===== src/rtl/uart_prog_pkg.sv =====
// Shared types and helpers for the UART instruction-memory loader.
package uart_prog_pkg;

    typedef enum logic [1:0] {
        StIdle,
        StStart,
        StData,
        StStop
    } rx_state_t;

    // Byte lane inside a 32-bit instruction word, lane 0 = bits 7:0.
    typedef logic [1:0] lane_idx_t;

    localparam lane_idx_t LaneLast = 2'd3;

    function automatic int unsigned clks_per_bit(input int unsigned clk_freq,
                                                 input int unsigned baud);
        return clk_freq / baud;
    endfunction

endpackage


===== src/rtl/uart_rx_byte.sv =====
// UART byte receiver: rx synchronizer, baud counter and framing state machine.
module uart_rx_byte
    import uart_prog_pkg::*;
#(
    parameter int unsigned CLKS_PER_BIT = 16
) (
    input  logic       clk,
    input  logic       Rst,
    input  logic       rx,
    output logic       byte_valid,
    output logic [7:0] byte_data,
    output logic       frame_err
);

    localparam int unsigned CntW = $clog2(CLKS_PER_BIT);
    localparam logic [CntW-1:0] HalfLast = CntW'(CLKS_PER_BIT / 2 - 1);
    localparam logic [CntW-1:0] BitLast  = CntW'(CLKS_PER_BIT - 1);

    logic            rx_meta_q, rx_sync_q;
    rx_state_t       state_q, state_d;
    logic [CntW-1:0] cnt_q, cnt_d;
    logic [2:0]      bit_q, bit_d;
    logic [7:0]      shift_q, shift_d;
    logic            sample_point;

    always_ff @(posedge clk or posedge Rst) begin
        if (Rst) begin
            rx_meta_q <= 1'b1;
            rx_sync_q <= 1'b1;
            state_q   <= StIdle;
            cnt_q     <= '0;
            bit_q     <= '0;
            shift_q   <= '0;
        end else begin
            rx_meta_q <= rx;
            rx_sync_q <= rx_meta_q;
            state_q   <= state_d;
            cnt_q     <= cnt_d;
            bit_q     <= bit_d;
            shift_q   <= shift_d;
        end
    end

    always_comb begin
        state_d = state_q;
        cnt_d   = cnt_q + 1'b1;
        bit_d   = bit_q;
        shift_d = shift_q;
        unique case (state_q)
            StIdle: begin
                cnt_d = '0;
                if (!rx_sync_q) state_d = StStart;
            end
            StStart: begin
                // Re-check mid start bit so short low glitches are ignored.
                if (cnt_q == HalfLast) begin
                    cnt_d   = '0;
                    bit_d   = '0;
                    state_d = rx_sync_q ? StIdle : StData;
                end
            end
            StData: begin
                if (cnt_q == BitLast) begin
                    cnt_d   = '0;
                    shift_d = {rx_sync_q, shift_q[7:1]};
                    bit_d   = bit_q + 1'b1;
                    if (bit_q == 3'd7) state_d = StStop;
                end
            end
            StStop: begin
                if (cnt_q == BitLast) begin
                    cnt_d   = '0;
                    state_d = StIdle;
                end
            end
            default: state_d = StIdle;
        endcase
    end

    always_comb begin
        sample_point = (state_q == StStop) && (cnt_q == BitLast);
        byte_valid   = sample_point && rx_sync_q;
        frame_err    = sample_point && !rx_sync_q;
    end

    assign byte_data = shift_q;

endmodule


===== src/rtl/uart_imem_loader.sv =====
// Packs UART bytes LSB-first into 32-bit words and writes them to instruction memory.
module uart_imem_loader
    import uart_prog_pkg::*;
#(
    parameter int unsigned CLK_FREQ = 100_000_000,
    parameter int unsigned BAUD     = 115_200,
    parameter int unsigned IMEM_AW  = 12
) (
    input  logic               clk,
    input  logic               Rst,
    input  logic               prog,
    input  logic               rx,
    output logic               memcon_prog_ena,
    output logic               prog_we,
    output logic [IMEM_AW-1:0] prog_addr,
    output logic [31:0]        uart_dout,
    output logic [IMEM_AW:0]   word_count,
    output logic               frame_err
);

    localparam int unsigned CLKS_PER_BIT = clks_per_bit(CLK_FREQ, BAUD);
    localparam logic [IMEM_AW:0] CountMax = {1'b1, {IMEM_AW{1'b0}}};

    logic               rx_valid, rx_ferr;
    logic [7:0]         rx_data;
    logic               ena_q, we_q, ferr_q;
    lane_idx_t          byte_idx_q;
    logic [23:0]        lanes_q;
    logic [31:0]        dout_q;
    logic [IMEM_AW-1:0] waddr_q, addr_q;
    logic [IMEM_AW:0]   count_q;
    logic               prog_rise, take;

    uart_rx_byte #(
        .CLKS_PER_BIT(CLKS_PER_BIT)
    ) u_rx (
        .clk       (clk),
        .Rst       (Rst),
        .rx        (rx),
        .byte_valid(rx_valid),
        .byte_data (rx_data),
        .frame_err (rx_ferr)
    );

    assign prog_rise = prog & ~ena_q;
    assign take      = ena_q & rx_valid;

    always_ff @(posedge clk or posedge Rst) begin
        if (Rst) begin
            ena_q      <= 1'b0;
            we_q       <= 1'b0;
            ferr_q     <= 1'b0;
            byte_idx_q <= '0;
            lanes_q    <= '0;
            dout_q     <= '0;
            waddr_q    <= '0;
            addr_q     <= '0;
            count_q    <= '0;
        end else begin
            ena_q  <= prog;
            ferr_q <= rx_ferr;
            we_q   <= take && (byte_idx_q == LaneLast);
            if (prog_rise) begin
                byte_idx_q <= '0;
                waddr_q    <= '0;
                count_q    <= '0;
            end else begin
                if (take) begin
                    byte_idx_q <= byte_idx_q + 1'b1;
                    unique case (byte_idx_q)
                        2'd0: lanes_q[7:0]   <= rx_data;
                        2'd1: lanes_q[15:8]  <= rx_data;
                        2'd2: lanes_q[23:16] <= rx_data;
                        LaneLast: begin
                            dout_q <= {rx_data, lanes_q};
                            addr_q <= waddr_q;
                            if (count_q != CountMax) count_q <= count_q + 1'b1;
                        end
                        default: ;
                    endcase
                end
                // prog_addr is a separate register so it holds across this bump.
                if (we_q) waddr_q <= waddr_q + 1'b1;
            end
        end
    end

    assign memcon_prog_ena = ena_q;
    assign prog_we         = we_q;
    assign prog_addr       = addr_q;
    assign uart_dout       = dout_q;
    assign word_count      = count_q;
    assign frame_err       = ferr_q;

endmodule


===== config.mk =====
export PLATFORM = ihp-sg13g2
export DESIGN_NAME = uart_imem_loader
export DESIGN_NICKNAME = d
export VERILOG_FILES = /design/src/rtl/uart_prog_pkg.sv /design/src/rtl/uart_rx_byte.sv /design/src/rtl/uart_imem_loader.sv
export SDC_FILE = /design/constraint.sdc
export NUM_CORES = 1
export LEC_CHECK = 0
export BUFFER_PORTS_ARGS = -buffer_cell sg13g2_buf_2
export CAP_MARGIN = 20
export CORE_ASPECT_RATIO = 0.8
export CORE_MARGIN = 22
export CORE_UTILIZATION = 60
export CTS_CLUSTER_DIAMETER = 40
export DETAILED_ROUTE_END_ITERATION = 8
export PLACE_DENSITY = 0.85
export RECOVER_POWER = 25
export REMOVE_ABC_BUFFERS = 1
export SYNTH_ARGS = -nofsm -noshare
export SYNTH_HDL_FRONTEND = slang
export SYNTH_SLANG_ARGS = --single-unit
export TNS_END_PERCENT = 100

===== constraint.sdc =====
create_clock -name clk -period 5.4 [get_ports clk]
set_clock_uncertainty 0.2 [all_clocks]
set_input_delay 0.54 -clock clk [delete_from_list [all_inputs] [get_ports clk]]
set_output_delay 0.54 -clock clk [all_outputs]
set_load 0.05 [all_outputs]

# ---- After elaboration in Yosys (flattened, before gate mapping)
# Index checks and enable logic that the tools add are counted.
dict set report word_totals {
  register_bits 123
  inputBits 4
  out_inout_bits 60
  word_cells 83
}
dict set report op_classes {
  addsub 5
  n_eq_ne 15
  muxes 21
  n_bitwise 4
  reduce_logical 21
}
# cell count
set ops {}
lappend ops {{$mux 13} 4}
lappend ops {{$pmux 10 s3} 1}
lappend ops {{$mux 12} 2}
lappend ops {{$mux 10} 2}
lappend ops {{$reduce_and 3->1} 6}
lappend ops {{$mux 2} 8}
lappend ops {{$add 13x1->13 const B} 1}
lappend ops {{$ne 13x13->1 const B} 1}
lappend ops {{$add 12x1->12 const B} 1}
lappend ops {{$add 10x1->10 const B} 1}
lappend ops {{$eq 10x10->1 const B} 1}
lappend ops {{$eq 10x9->1 const B} 1}
lappend ops {{$reduce_bool 2->1} 5}
lappend ops {{$eq 2x2->1 const B} 4}
lappend ops {{$ne 2x1->1 const B} 4}
lappend ops {{$pmux 2 s4} 1}
lappend ops {{$mux 3} 2}
lappend ops {{$pmux 3 s2} 1}
lappend ops {{$reduce_and 5->1} 1}
lappend ops {{$eq 2x1->1 const B} 2}
lappend ops {{$logic_and 1x1->1} 4}
lappend ops {{$logic_not 2->1} 2}
lappend ops {{$add 3x1->3 const B} 1}
lappend ops {{$eq 3x3->1 const B} 1}
lappend ops {{7 further kinds} 9}

# ---- Logic depth before layout (Yosys ltp)
# Gate-level depths: netlist of run 1.
dict set report depth {
  word_depth 6
  mapped_depth 8
  mapped_depth_nobuf 5
}

# ---- Modules after synthesis
# From an unflattened synthesis of run 1, not the netlist that was laid out.
dict set report unflattened {
  cells_unflattened 404
  hier_area_um2 9487.4
}
# mod instances cells_each area_each_um2 seq_area_each_um2
set by_module_without_submodules {}
lappend by_module_without_submodules {uart_imem_loader 1 287 7226.7 4800.9}
lappend by_module_without_submodules {uart_rx_byte 1 117 2260.7 1224.7}

# ---- Worst setup path before layout of run 1
# No wires, ideal clock.
dict set report synth_timing {
  kind {reg2reg}
  from {reg ena_q (netlist: memcon_prog_ena)}
  to {reg lanes_q[10]}
  setup_ps 118
  arrival_ps 1143
  required_ps 5082
  setup_slack_ps 3939
  path_stages_with_launch 8
  n_path_buf 2
  synth_period_minus_slack_ps 1461
  cell_sequence {dfrbpq_1 -> nand3b_1 -> nor3_2 -> and2_1 -> buf_8 -> nand3b_1 -> buf_4 -> mux2_1}
}
dict set report synth_via {
  elab_chain_cells 4
  word_cells_on_any_way 5
  classes_between {bitwise (4); reduce/logical (1)}
}
# element line_no
set synth_lines {}
lappend synth_lines {{start: declaration} uart_imem_loader.sv:26} ;# logic ena_q, we_q, ferr_q;
lappend synth_lines {{start signal: assignment} uart_imem_loader.sv:60} ;# ena_q <= prog;
lappend synth_lines {{$not 1->1} uart_imem_loader.sv:45} ;# assign prog_rise = prog & ~ena_q;
lappend synth_lines {{$and 1x1->1} uart_imem_loader.sv:45}
lappend synth_lines {{$not 1->1 (no source line)} --}
lappend synth_lines {{$reduce_and 3->1 (no source line) *} --}
lappend synth_lines {{end signal: assignment} uart_imem_loader.sv:72} ;# 2'd1: lanes_q[15:8] <= rx_data;
lappend synth_lines {{end: declaration} uart_imem_loader.sv:28} ;# logic [23:0] lanes_q;
# Every way passes the cells marked *; elsewhere a longest branch is shown, timed or not.
# A chain may end at the register's enable or synchronous reset.

# ---- Worst setup path in the final report of run 1
dict set report layout_timing {
  from {reg u_rx.cnt_q[0]}
  to {reg dout_q[16] (netlist: uart_dout[16])}
}
dict set report layout_via {
  elab_chain_cells 5
}
# element line_no
set layout_lines {}
lappend layout_lines {{start: declaration} uart_rx_byte.sv:21} ;# logic [CntW-1:0] cnt_q, cnt_d;
lappend layout_lines {{start signal: assignment} uart_rx_byte.sv:38} ;# cnt_q <= cnt_d;
lappend layout_lines {{$eq 10x10->1} uart_rx_byte.sv:81} ;# sample_point = (state_q == StStop) && (cnt_q == BitLast);
lappend layout_lines {{$logic_and 1x1->1} uart_rx_byte.sv:81}
lappend layout_lines {{$logic_and 1x1->1} uart_rx_byte.sv:82} ;# byte_valid = sample_point && rx_sync_q;
lappend layout_lines {{$and 1x1->1} uart_imem_loader.sv:46} ;# assign take = ena_q & rx_valid;
lappend layout_lines {{$reduce_and 3->1 (no source line)} --}
lappend layout_lines {{end signal: assignment} uart_imem_loader.sv:75} ;# dout_q <= {rx_data, lanes_q};
lappend layout_lines {{end: declaration} uart_imem_loader.sv:29} ;# logic [31:0] dout_q;
# No other way between the ends.

==> metrics.md, run 1 <==
| Metric | Value |
|---|---|
| Worst path max stage delay | 0.40 ns |
| R2R depth | 7 |
| Largest net degree at the start of global routing | 17 |
| Die X | 186 um |
| Setup CP Type | reg -> reg |
| Max-fanout violation count | 1 |
| Cells on Worst Hold Path | 1 |
| Most frequent CP cell | buf_1 |
| Worst-margin pin slew | 0.583 ns |
| R2R setup slack | 3.24 ns |
| # diodes | 0 |
| Avg Cell Area, Syn | 23.1 um2 |
| Setup TNS | 0 ns |
| Compound-Gate Fraction of Synth Area | 2.58% |
| HP Start | prog |
| XOR/XNOR Fraction of Synth Area | 4.07% |
| WL/cell | 28.8 um |
| All-Layer GR Usage | 7.55% |
| Setup repair after global routing missed its margin | false |
| IO buf count | 63 |
| # DRC | 0 |
| Max Clk Rate | 0.463 GHz |
| Cells after synthesis | 416 |
| Starting density of the core | 62.2% |
| DP Wirelength | 10.6 mm |
| Root Buffer | buf_8 |
| Primary FF master, synth | dfrbpq_1 |
| Final ANT Viol Nets | 0 |
| Post-cts resize count | 0 |
| Register area share after synthesis | 62.6% |
| Final Hold Slack | 0.0856 ns |
| Routed via count | 3474 |
| Cell Area, Placed | 10100 um2 |
| Post-synth cell types | 29 |
| Core Region | 15500 um2 |
| Min-delay worst type | in -> reg |
| Worst VDD drop | 1540 uV |
| CTS tree | built |
| CTS Buf Count | 49 |
| GP Congestion | 0.487 |
| Die footprint | 29200 um2 |
| PwrDens | 218 nW/um2 |
| Simple-gate share of the synthesized area | 11.9% |
| YS warnings | 1 |
| Maxcap violations | 0 |
| Synth Cell Area | 9620 um2 |
| Drt pass-1 iters | 4 |
| Critical Path, Cell by Cell | nand4_1 -> nor4_1 -> nand4_1 -> buf_1 -> buf_1 -> buf_1 -> mux2_1 |
| Clock-pin slew of the registers on the worst-case setup and hold paths | 0.02 ns |
| Top delay family on crit path | simple AND/OR/NAND/NOR gates |
| Tmin final | 2.16 ns |
| Drt initial violations | 179 |
| Initial antenna violation count | 0 |
| Power consumption | 2540 uW |
| Synth cell count leaders | dfrbpq_1 (123), mux2_1 (78), nor2_1 (29) |
| Outcome | complete, but fails checks |
| Avg Vias per Cell | 6.36 |
| # rows | 29 |
| FF-to-FF Start | u_rx.cnt_q[0]$_DFF_PP0_ |
| Worst Setup Start Kind | register |
| Share of cells above drive strength 1 | 20.9% |
| Worst-Skew Late Latency | 0.36 ns |
| Worst EP required | 5.43 ns |
| Synth area leader | dfrbpq_1 |
| Top-area cell type share of the netlist area | 62.6% |
| Die height | 157 um |
| Metal3 wire length | 6.72 mm |
| Static Leak | 0.340 uW |
| Worst Hold Endpoint | memcon_prog_ena$_DFF_PP0_ |
| Clock Tree Buf Depth | 3 |
| Nets | 547 |
| FF-to-FF End | uart_dout[16]$_DFFE_PP0P_ |
| Worst Setup End Kind | register |
| Crit path DAT | 2.19 ns |
| Final hold vios | 0 |
| Hold_buf cts | 1 |
| Register bit total from synthesis | 123 |
| Routed wl Metal4 | 337 um |
| Mux contribution to synthesized area | 14.7% |
| Setup WS post-layout | 3.24 ns |
| Pre-CTS setup slack | 3.21 ns |
| Most common cell in the netlist | dfrbpq_1 |
| Setup bufs post-CTS | 0 |
| Final setup fails | 0 |
| Largest family of logic cells by synthesized area | multiplexers |
| Buffers & Inverters on Critical Path | 3 |
| Max Fanout on Critical Path | 8 |
| Worst path slowest cell | nand4_1 |
| First-pass GRT wire length | 25.3 mm |
| IO Count | 64 |
| CTS HTree Levels | 5 |
| Largest cells by area after synthesis | dfrbpq_1 (63%), mux2_1 (15%), nor2_1 (2.2%) |
| Num tapcells | 0 |
| Metal2 wire length | 8.68 mm |
| Fin crit share | 40.0% |
| Failing checks | max-fanout violations |
| Gr ovfl total | 0 |
| Design area | 11700 um2 |
| Post-Route WL | 15.7 mm |
| Num Clock Sinks | 123 |
| Final Max Slew Viols | 0 |
| Slew margin rel. | 76.8% |
| Area grow syn2layout | 21.4% |
| Vias in the first global route | 3696 |
-- layout by cell type, fill, tap and decap left out, types with 6 or more instances in the layout --
| master | netlist | final |
|---|---|---|
| buf_1 | 7 | 36 |
| nor4_1 | 6 | 6 |
| nor3_1 | 10 | 10 |
| xor2_1 | 13 | 13 |
| buf_16 | 0 | 16 |
| nand4_1 | 19 | 19 |
| or3_1 | 6 | 6 |
| a21oi_1 | 13 | 13 |
| mux2_1 | 78 | 78 |
| o21ai_1 | 12 | 12 |
| and2_1 | 7 | 7 |
| xnor2_1 | 14 | 14 |
| nand2_1 | 14 | 14 |
| inv_1 | 15 | 20 |
| nor2_1 | 29 | 29 |
| buf_8 | 4 | 33 |
| buf_2 | 2 | 62 |
| nand3_1 | 13 | 13 |
| dfrbpq_1 | 123 | 123 |
-- worst reg2reg max path, stage delays in order, from the launching register on --
cell and delay (ns):
dfrbpq_1 0.22, nand4_1 0.19, nor4_1 0.19, nand4_1 0.40, buf_1 0.25, buf_1 0.19
buf_1 0.21, mux2_1 0.19
-- report_power, final --
group / internal [uW] / switching [uW]
clock network: 878 / 337
logic: 20.5 / 33.2
registers: 1260 / 13.2
-- worst max-delay path by stage --
stage / to / from / cells past startpoint / slack [ns]
after floorplan: word_count[1]$_DFFE_PP0P_ / memcon_prog_ena$_DFF_PP0_ / 5 / 1.95
after global placement: word_count[11]$_DFFE_PP0P_ / Rst / 7 / 3.28
after detailed placement: word_count[7]$_DFFE_PP0P_ / Rst / 7 / 3.21
after CTS: uart_dout[16]$_DFFE_PP0P_ / u_rx.cnt_q[0]$_DFF_PP0_ / 7 / 3.24
after global routing: uart_dout[16]$_DFFE_PP0P_ / u_rx.cnt_q[0]$_DFF_PP0_ / 7 / 3.08
final: uart_dout[16]$_DFFE_PP0P_ / u_rx.cnt_q[0]$_DFF_PP0_ / 7 / 3.24
-- kinds of logic after synthesis --
kind of cell,count (synthesis)
flops,123
simple gates,123
mux,78
compound gates,27
buf+inv,38
xor+xnor,27
-- routing by layer --
layer | track usage [%] | part of all wire, %
Metal5 | 0 | 0
Metal4 | 0.142 | 2.1
Metal2 | 19.7 | 55
Metal3 | 11.4 | 43
-- final cells by class --
class	instances	area [um2]
Sequential cell	123	6030
Fill cell	577	3790
Multi-Input combinational cell	255	3200
Clock buffer	49	1500
Timing Repair Buffer	99	840
Inverter	15	81.6
Clock inverter	5	27.2
-- flip-flops by register name, indices dropped and copies added, names as in the netlist, 2 cells and up --
signal	flops
uart_dout	32
lanes_q	24
word_count	13
prog_addr	12
waddr_q	12
u_rx.cnt_q	10
u_rx.byte_data	8
u_rx.bit_q	3
byte_idx_q	2
u_rx.state_q	2
-- through the flow --
| stage | util (%) | instances |
|---|---|---|
| floorplan | - | 393 |
| global placement | 65.5 | 491 |
| detailed placement | 65.5 | 491 |
| CTS | 75.5 | 546 |
| global route | 75.5 | 546 |
| finish | 75.5 | 546 |
Power figures use the tool's default switching activity.
==> inputs of run 2 (changes only) <==
CORE_UTILIZATION = 57   (was 60)
PLACE_DENSITY = 0.81   (was 0.85)
clock period = 2.21 ns   (was 5.4 ns; I/O delays follow)
==> metrics.md, run 2 (synthesis gave the netlist of run 1 again) <==
| Metric | Value |
|---|---|
| Outcome | complete, but fails checks |
| Failing checks | max-fanout violations |
| Commonest cells after routing, fill and taps aside | dfrbpq_1 (123), mux2_1 (78), buf_2 (64) |
| Static Leak | 0.398 uW |
| All-Layer GR Usage | 7.15% |
| PwrDens | 530 nW/um2 |
| Final ANT Viol Nets | 0 |
| Worst path max stage delay | 0.24 ns |
| CTS HTree Levels | 5 |
| WL/cell | 28.4 um |
| Setup bufs post-CTS | 0 |
| Area grow syn2layout | 22.3% |
| Max Clk Rate | 0.566 GHz |
| Setup CP Type | reg -> reg |
| Worst Setup End Kind | register |
| Switching share of power | 15.2% |
| # DRC | 0 |
| IO Count | 64 |
| Cell Area, Placed | 10200 um2 |
| Starting density of the core | 58.5% |
| Hold_buf cts | 3 |
| Drt pass-1 iters | 4 |
| Num tapcells | 0 |
| DP Wirelength | 11.1 mm |
| Pre-CTS setup slack | 0.434 ns |
| GP Congestion | 0.509 |
| Routed via count | 3477 |
| Clock-pin slew of the registers on the worst-case setup and hold paths | 0.02 ns |
| Setup WS post-layout | 0.442 ns |
| Clock Tree Buf Depth | 3 |
| Worst path slowest cell | and4_1 |
| Worst Setup SP | u_rx.cnt_q[0]$_DFF_PP0_ |
| Worst-Skew Late Latency | 0.37 ns |
| Num Clock Sinks | 123 |
| Vias in the first global route | 3718 |
| Share of cells above drive strength 1 | 20.9% |
| Min-delay worst type | in -> async |
| Largest net degree at the start of global routing | 17 |
| Buffers & Inverters on Critical Path | 2 |
| IO buf count | 63 |
| Root Buffer | buf_8 |
| Most common cell after layout, fill and taps aside | dfrbpq_1 |
| Worst Setup Start Kind | register |
| Final setup fails | 0 |
| CTS tree | built |
| Tmin final | 1.77 ns |
| Worst-margin pin slew | 0.356 ns |
| Drt initial violations | 174 |
| Avg Vias per Cell | 6.28 |
| Internal power | 5280 uW |
| Final Hold Slack | 0.00934 ns |
| CTS Buf Count | 49 |
| Clk network pwr share | 47.8% |
| Final hold vios | 0 |
| Die footprint | 30300 um2 |
| Final Max Slew Viols | 0 |
| Design area | 11800 um2 |
| Die X | 189 um |
| R2R setup slack | 0.44 ns |
| Worst VDD drop | 6940 uV |
| First-pass GRT wire length | 25.0 mm |
| # rows | 30 |
| Gr ovfl total | 0 |
| Max-fanout violation count | 1 |
| # diodes | 0 |
| Fin crit share | 80.0% |
| Die height | 160 um |
| Worst EP required | 2.26 ns |
| Comb power frac | 2.2% |
| Fraction of power consumed by sequential logic | 50.0% |
| Switch Pwr | 947 uW |
| Post-cts resize count | 0 |
| Slew margin rel. | 85.8% |
| Maxcap violations | 0 |
| Critical Path, Cell by Cell | and2_1 -> and4_1 -> buf_1 -> and2_1 -> nand3b_1 -> buf_1 -> mux2_1 |
| FF-to-FF Start | u_rx.cnt_q[0]$_DFF_PP0_ |
| Initial antenna violation count | 0 |
| Crit path DAT | 1.82 ns |
| Max Fanout on Critical Path | 8 |
| Post-Route WL | 15.7 mm |
| Top delay family on crit path | simple AND/OR/NAND/NOR gates |
| Largest register FFs | 32 |
| Core Region | 16400 um2 |
| Nets | 555 |
| Setup repair after global routing missed its margin | false |
run 2: worst paths after layout:
check | endpoint | cells past startpoint
setup / recovery | lanes_q[15]$_DFFE_PP0P_ | 7
hold / removal | u_rx.rx_meta_q$_DFF_PP1_ | 2
setup reg to reg | lanes_q[15]$_DFFE_PP0P_ | 7
hold reg to reg | uart_dout[8]$_DFFE_PP0P_ | 1
max in group asynchronous | uart_dout[3]$_DFFE_PP0P_ | 5
min in group clk | uart_dout[8]$_DFFE_PP0P_ | 1
run 2: power groups by stage:
stage	logic, uW	registers (uW)	clock network (uW)
4_1_cts	138	3120	3000
3_3_place_gp	130	3140	0
2_1_floorplan	94.3	3150	0
3_5_place_dp	133	3140	0
6_report	135	3120	2980
5_1_grt	147	3120	3130
run 2: metal layers:
layer	vias up	GRT usage, %	routed length [um]	part of all wire, %
Metal1	1829	-	-	-
Metal2	1603	18.4	8780	56
Metal3	45	11.0	6750	43
Metal4	0	0.0295	204	1.3
Metal5	-	0	0	0
run 2: metrics by stage:
step | TNS [ns] | cells | total power [uW] | util (%)
4_1_cts | 0 | 554 | 6260 | 71.7
5_1_grt | 0 | 554 | 6390 | 71.6
2_1_floorplan | -118.58 | 393 | 3240 | -
3_3_place_gp | 0 | 497 | 3270 | 62.1
3_5_place_dp | 0 | 497 | 3270 | 62.1
6_report | 0 | 554 | 6230 | 71.6
run 2: area by class of cell:
class                      count  area, um2
clock buffer                  49       1500
multi-input combinational    255       3200
sequential                   123       6030
inverter                      15       81.6
fill                         634       4680
timing repair buffer         107        920
clock inverter                 5       27.2
==> inputs of run 3 (changes only) <==
clock period = 1.7 ns   (was 2.21 ns; I/O delays follow)
==> metrics.md, run 3 (synthesis gave the netlist of run 1 again) <==
| Metric | Value |
|---|---|
| Root Buffer | buf_8 |
| Switch Pwr | 1270 uW |
| Placed Cells | 501 |
| Worst Setup SP | u_rx.cnt_q[0]$_DFF_PP0_ |
| HP Start | rx |
| # DRC | 0 |
| Outcome | complete, but fails checks |
| First-pass GRT wire length | 26.4 mm |
| Slew margin rel. | 83.8% |
| Max Clk Rate | 0.623 GHz |
| Worst-Skew Late Latency | 0.36 ns |
| # rows | 30 |
| Comb power frac | 2.3% |
| Gr ovfl total | 0 |
| Tmin final | 1.60 ns |
| # diodes | 0 |
| Most frequent CP cell | and2_1 |
| Setup CP Type | reg -> reg |
| Nets | 562 |
| Die height | 160 um |
| IO Count | 64 |
| Post-Route WL | 16.6 mm |
| Critical Path, Cell by Cell | and2_1 -> and4_1 -> and2_1 -> nand3b_1 -> buf_1 -> mux2_1 |
| Initial antenna violation count | 0 |
| Pre-CTS setup slack | -0.00798 ns |
| All-Layer GR Usage | 7.45% |
| Commonest cells after routing, fill and taps aside | dfrbpq_1 (123), mux2_1 (78), buf_1 (64) |
| Worst VDD drop | 9790 uV |
| Min-delay worst type | in -> reg |
| Switching share of power | 15.6% |
| Starting density of the core | 58.5% |
| Avg Vias per Cell | 6.36 |
| WL/cell | 29.5 um |
| Worst Setup End Kind | register |
| Final cell count without fillers | 561 |
| Core Region | 16400 um2 |
| Worst path max stage delay | 0.26 ns |
| CTS HTree Levels | 5 |
| Cell Area, Placed | 10300 um2 |
| Num Clock Sinks | 123 |
| Worst Setup Start Kind | register |
| Most common cell after layout, fill and taps aside | dfrbpq_1 |
| Maxcap violations | 0 |
| Die footprint | 30300 um2 |
| Clock-pin slew of the registers on the worst-case setup and hold paths | 0.02 ns |
| Worst path slowest cell | and4_1 |
| PwrDens | 688 nW/um2 |
| Failing checks | max-fanout violations |
| Final setup fails | 0 |
| Final Hold Slack | 0.0800 ns |
| Largest net degree at the start of global routing | 17 |
| Setup repair after global routing missed its margin | false |
| Worst EP required | 1.73 ns |
| Share of cells above drive strength 1 | 17.8% |
| Crit path DAT | 1.64 ns |
| Max Fanout on Critical Path | 7 |
| Final Max Slew Viols | 0 |
| Area grow syn2layout | 23.1% |
| FF-to-FF Start | u_rx.cnt_q[0]$_DFF_PP0_ |
| Clk network pwr share | 47.9% |
| Setup WS post-layout | 0.0954 ns |
| CTS Buf Count | 49 |
| Routed via count | 3570 |
| Power consumption | 8140 uW |
| IO buf count | 63 |
| Design area | 11800 um2 |
| DP Wirelength | 11.1 mm |
| Max-fanout violation count | 1 |
| Fin crit share | 94.4% |
| Static Leak | 0.392 uW |
| Vias in the first global route | 3869 |
| Clock Tree Buf Depth | 3 |
| Drt pass-1 iters | 4 |
| Worst-margin pin slew | 0.406 ns |
| Internal power | 6870 uW |
| Die X | 189 um |
| Num tapcells | 0 |
| GP Congestion | 0.507 |
| Largest register FFs | 32 |
| Final ANT Viol Nets | 0 |
| Drt initial violations | 152 |
| CTS tree | built |
| Final hold vios | 0 |
| Fraction of power consumed by sequential logic | 49.8% |
[run 3: cell count changes in the layout (fill, tap and decap cells not counted), sizes merged]
| cell | delta |
|---|---|
| dlygate4sd3 | +1 |
| buf | +6 |
[run 3: power groups by stage]
stage | sequential [uW] | clock, uW | combinational, uW
CTS | 4050 | 3910 | 190
global placement | 4080 | 0 | 178
finish | 4050 | 3900 | 186
global route | 4060 | 4060 | 202
detailed placement | 4080 | 0 | 183
floorplan | 4090 | 0 | 123
[run 3: repair_timing]
action / CTS / global route
resized for setup: 1 / 4
pin swaps: 0 / 2
hold buffers: 4 / 0
setup buffers: 0 / 2
endpoints found under the setup margin: 8 / 39
endpoints found under the hold margin: 10 / 0
[run 3: worst max-delay path, delay by kind of cell (launching register included)]
kind / cells / cell delay (ns)
buf+inv: 1 / 0.16
mux: 1 / 0.18
flops: 1 / 0.23
simple gates: 4 / 0.71
[run 3: metal layers]
layer   track usage (%)  routed length, um  up-vias
Metal1                -                  -     1838
Metal5                0                  0        -
Metal2             19.1               9430     1669
Metal3             11.5               6840       63
Metal4           0.0590                302        0
[run 3: metrics by stage]
| stage | setup TNS, ns | util, % |
|---|---|---|
| global route | 0 | 72.0 |
| floorplan | -199.94 | - |
| finish | 0 | 72.0 |
| global placement | 0 | 62.6 |
| CTS | 0 | 72.4 |
| detailed placement | -0.0312 | 62.7 |
[run 3: path summary, 6_finish.rpt]
| kind | endpoint | slack [ns] | cells past startpoint |
|---|---|---|---|
| min in group asynchronous | u_rx.rx_meta_q$_DFF_PP1_ | 0.32 | 3 |
| max in group asynchronous | uart_dout[8]$_DFFE_PP0P_ | 0.29 | 6 |
| worst max-delay path | lanes_q[10]$_DFFE_PP0P_ | 0.1 | 6 |
| worst min register to register | uart_dout[29]$_DFFE_PP0P_ | 0.11 | 1 |
| worst max register to register | lanes_q[10]$_DFFE_PP0P_ | 0.1 | 6 |
| worst min-delay path | u_rx.rx_meta_q$_DFF_PP1_ | 0.08 | 3 |
[run 3: layout make-up]
class,count,area (um2)
clock buffers,49,1500
clock inverters,5,27.2
fillers,652,4600
inverters,15,81.6
multi-input cells,255,3220
flip-flops and latches,123,6030
repair buffers,114,982
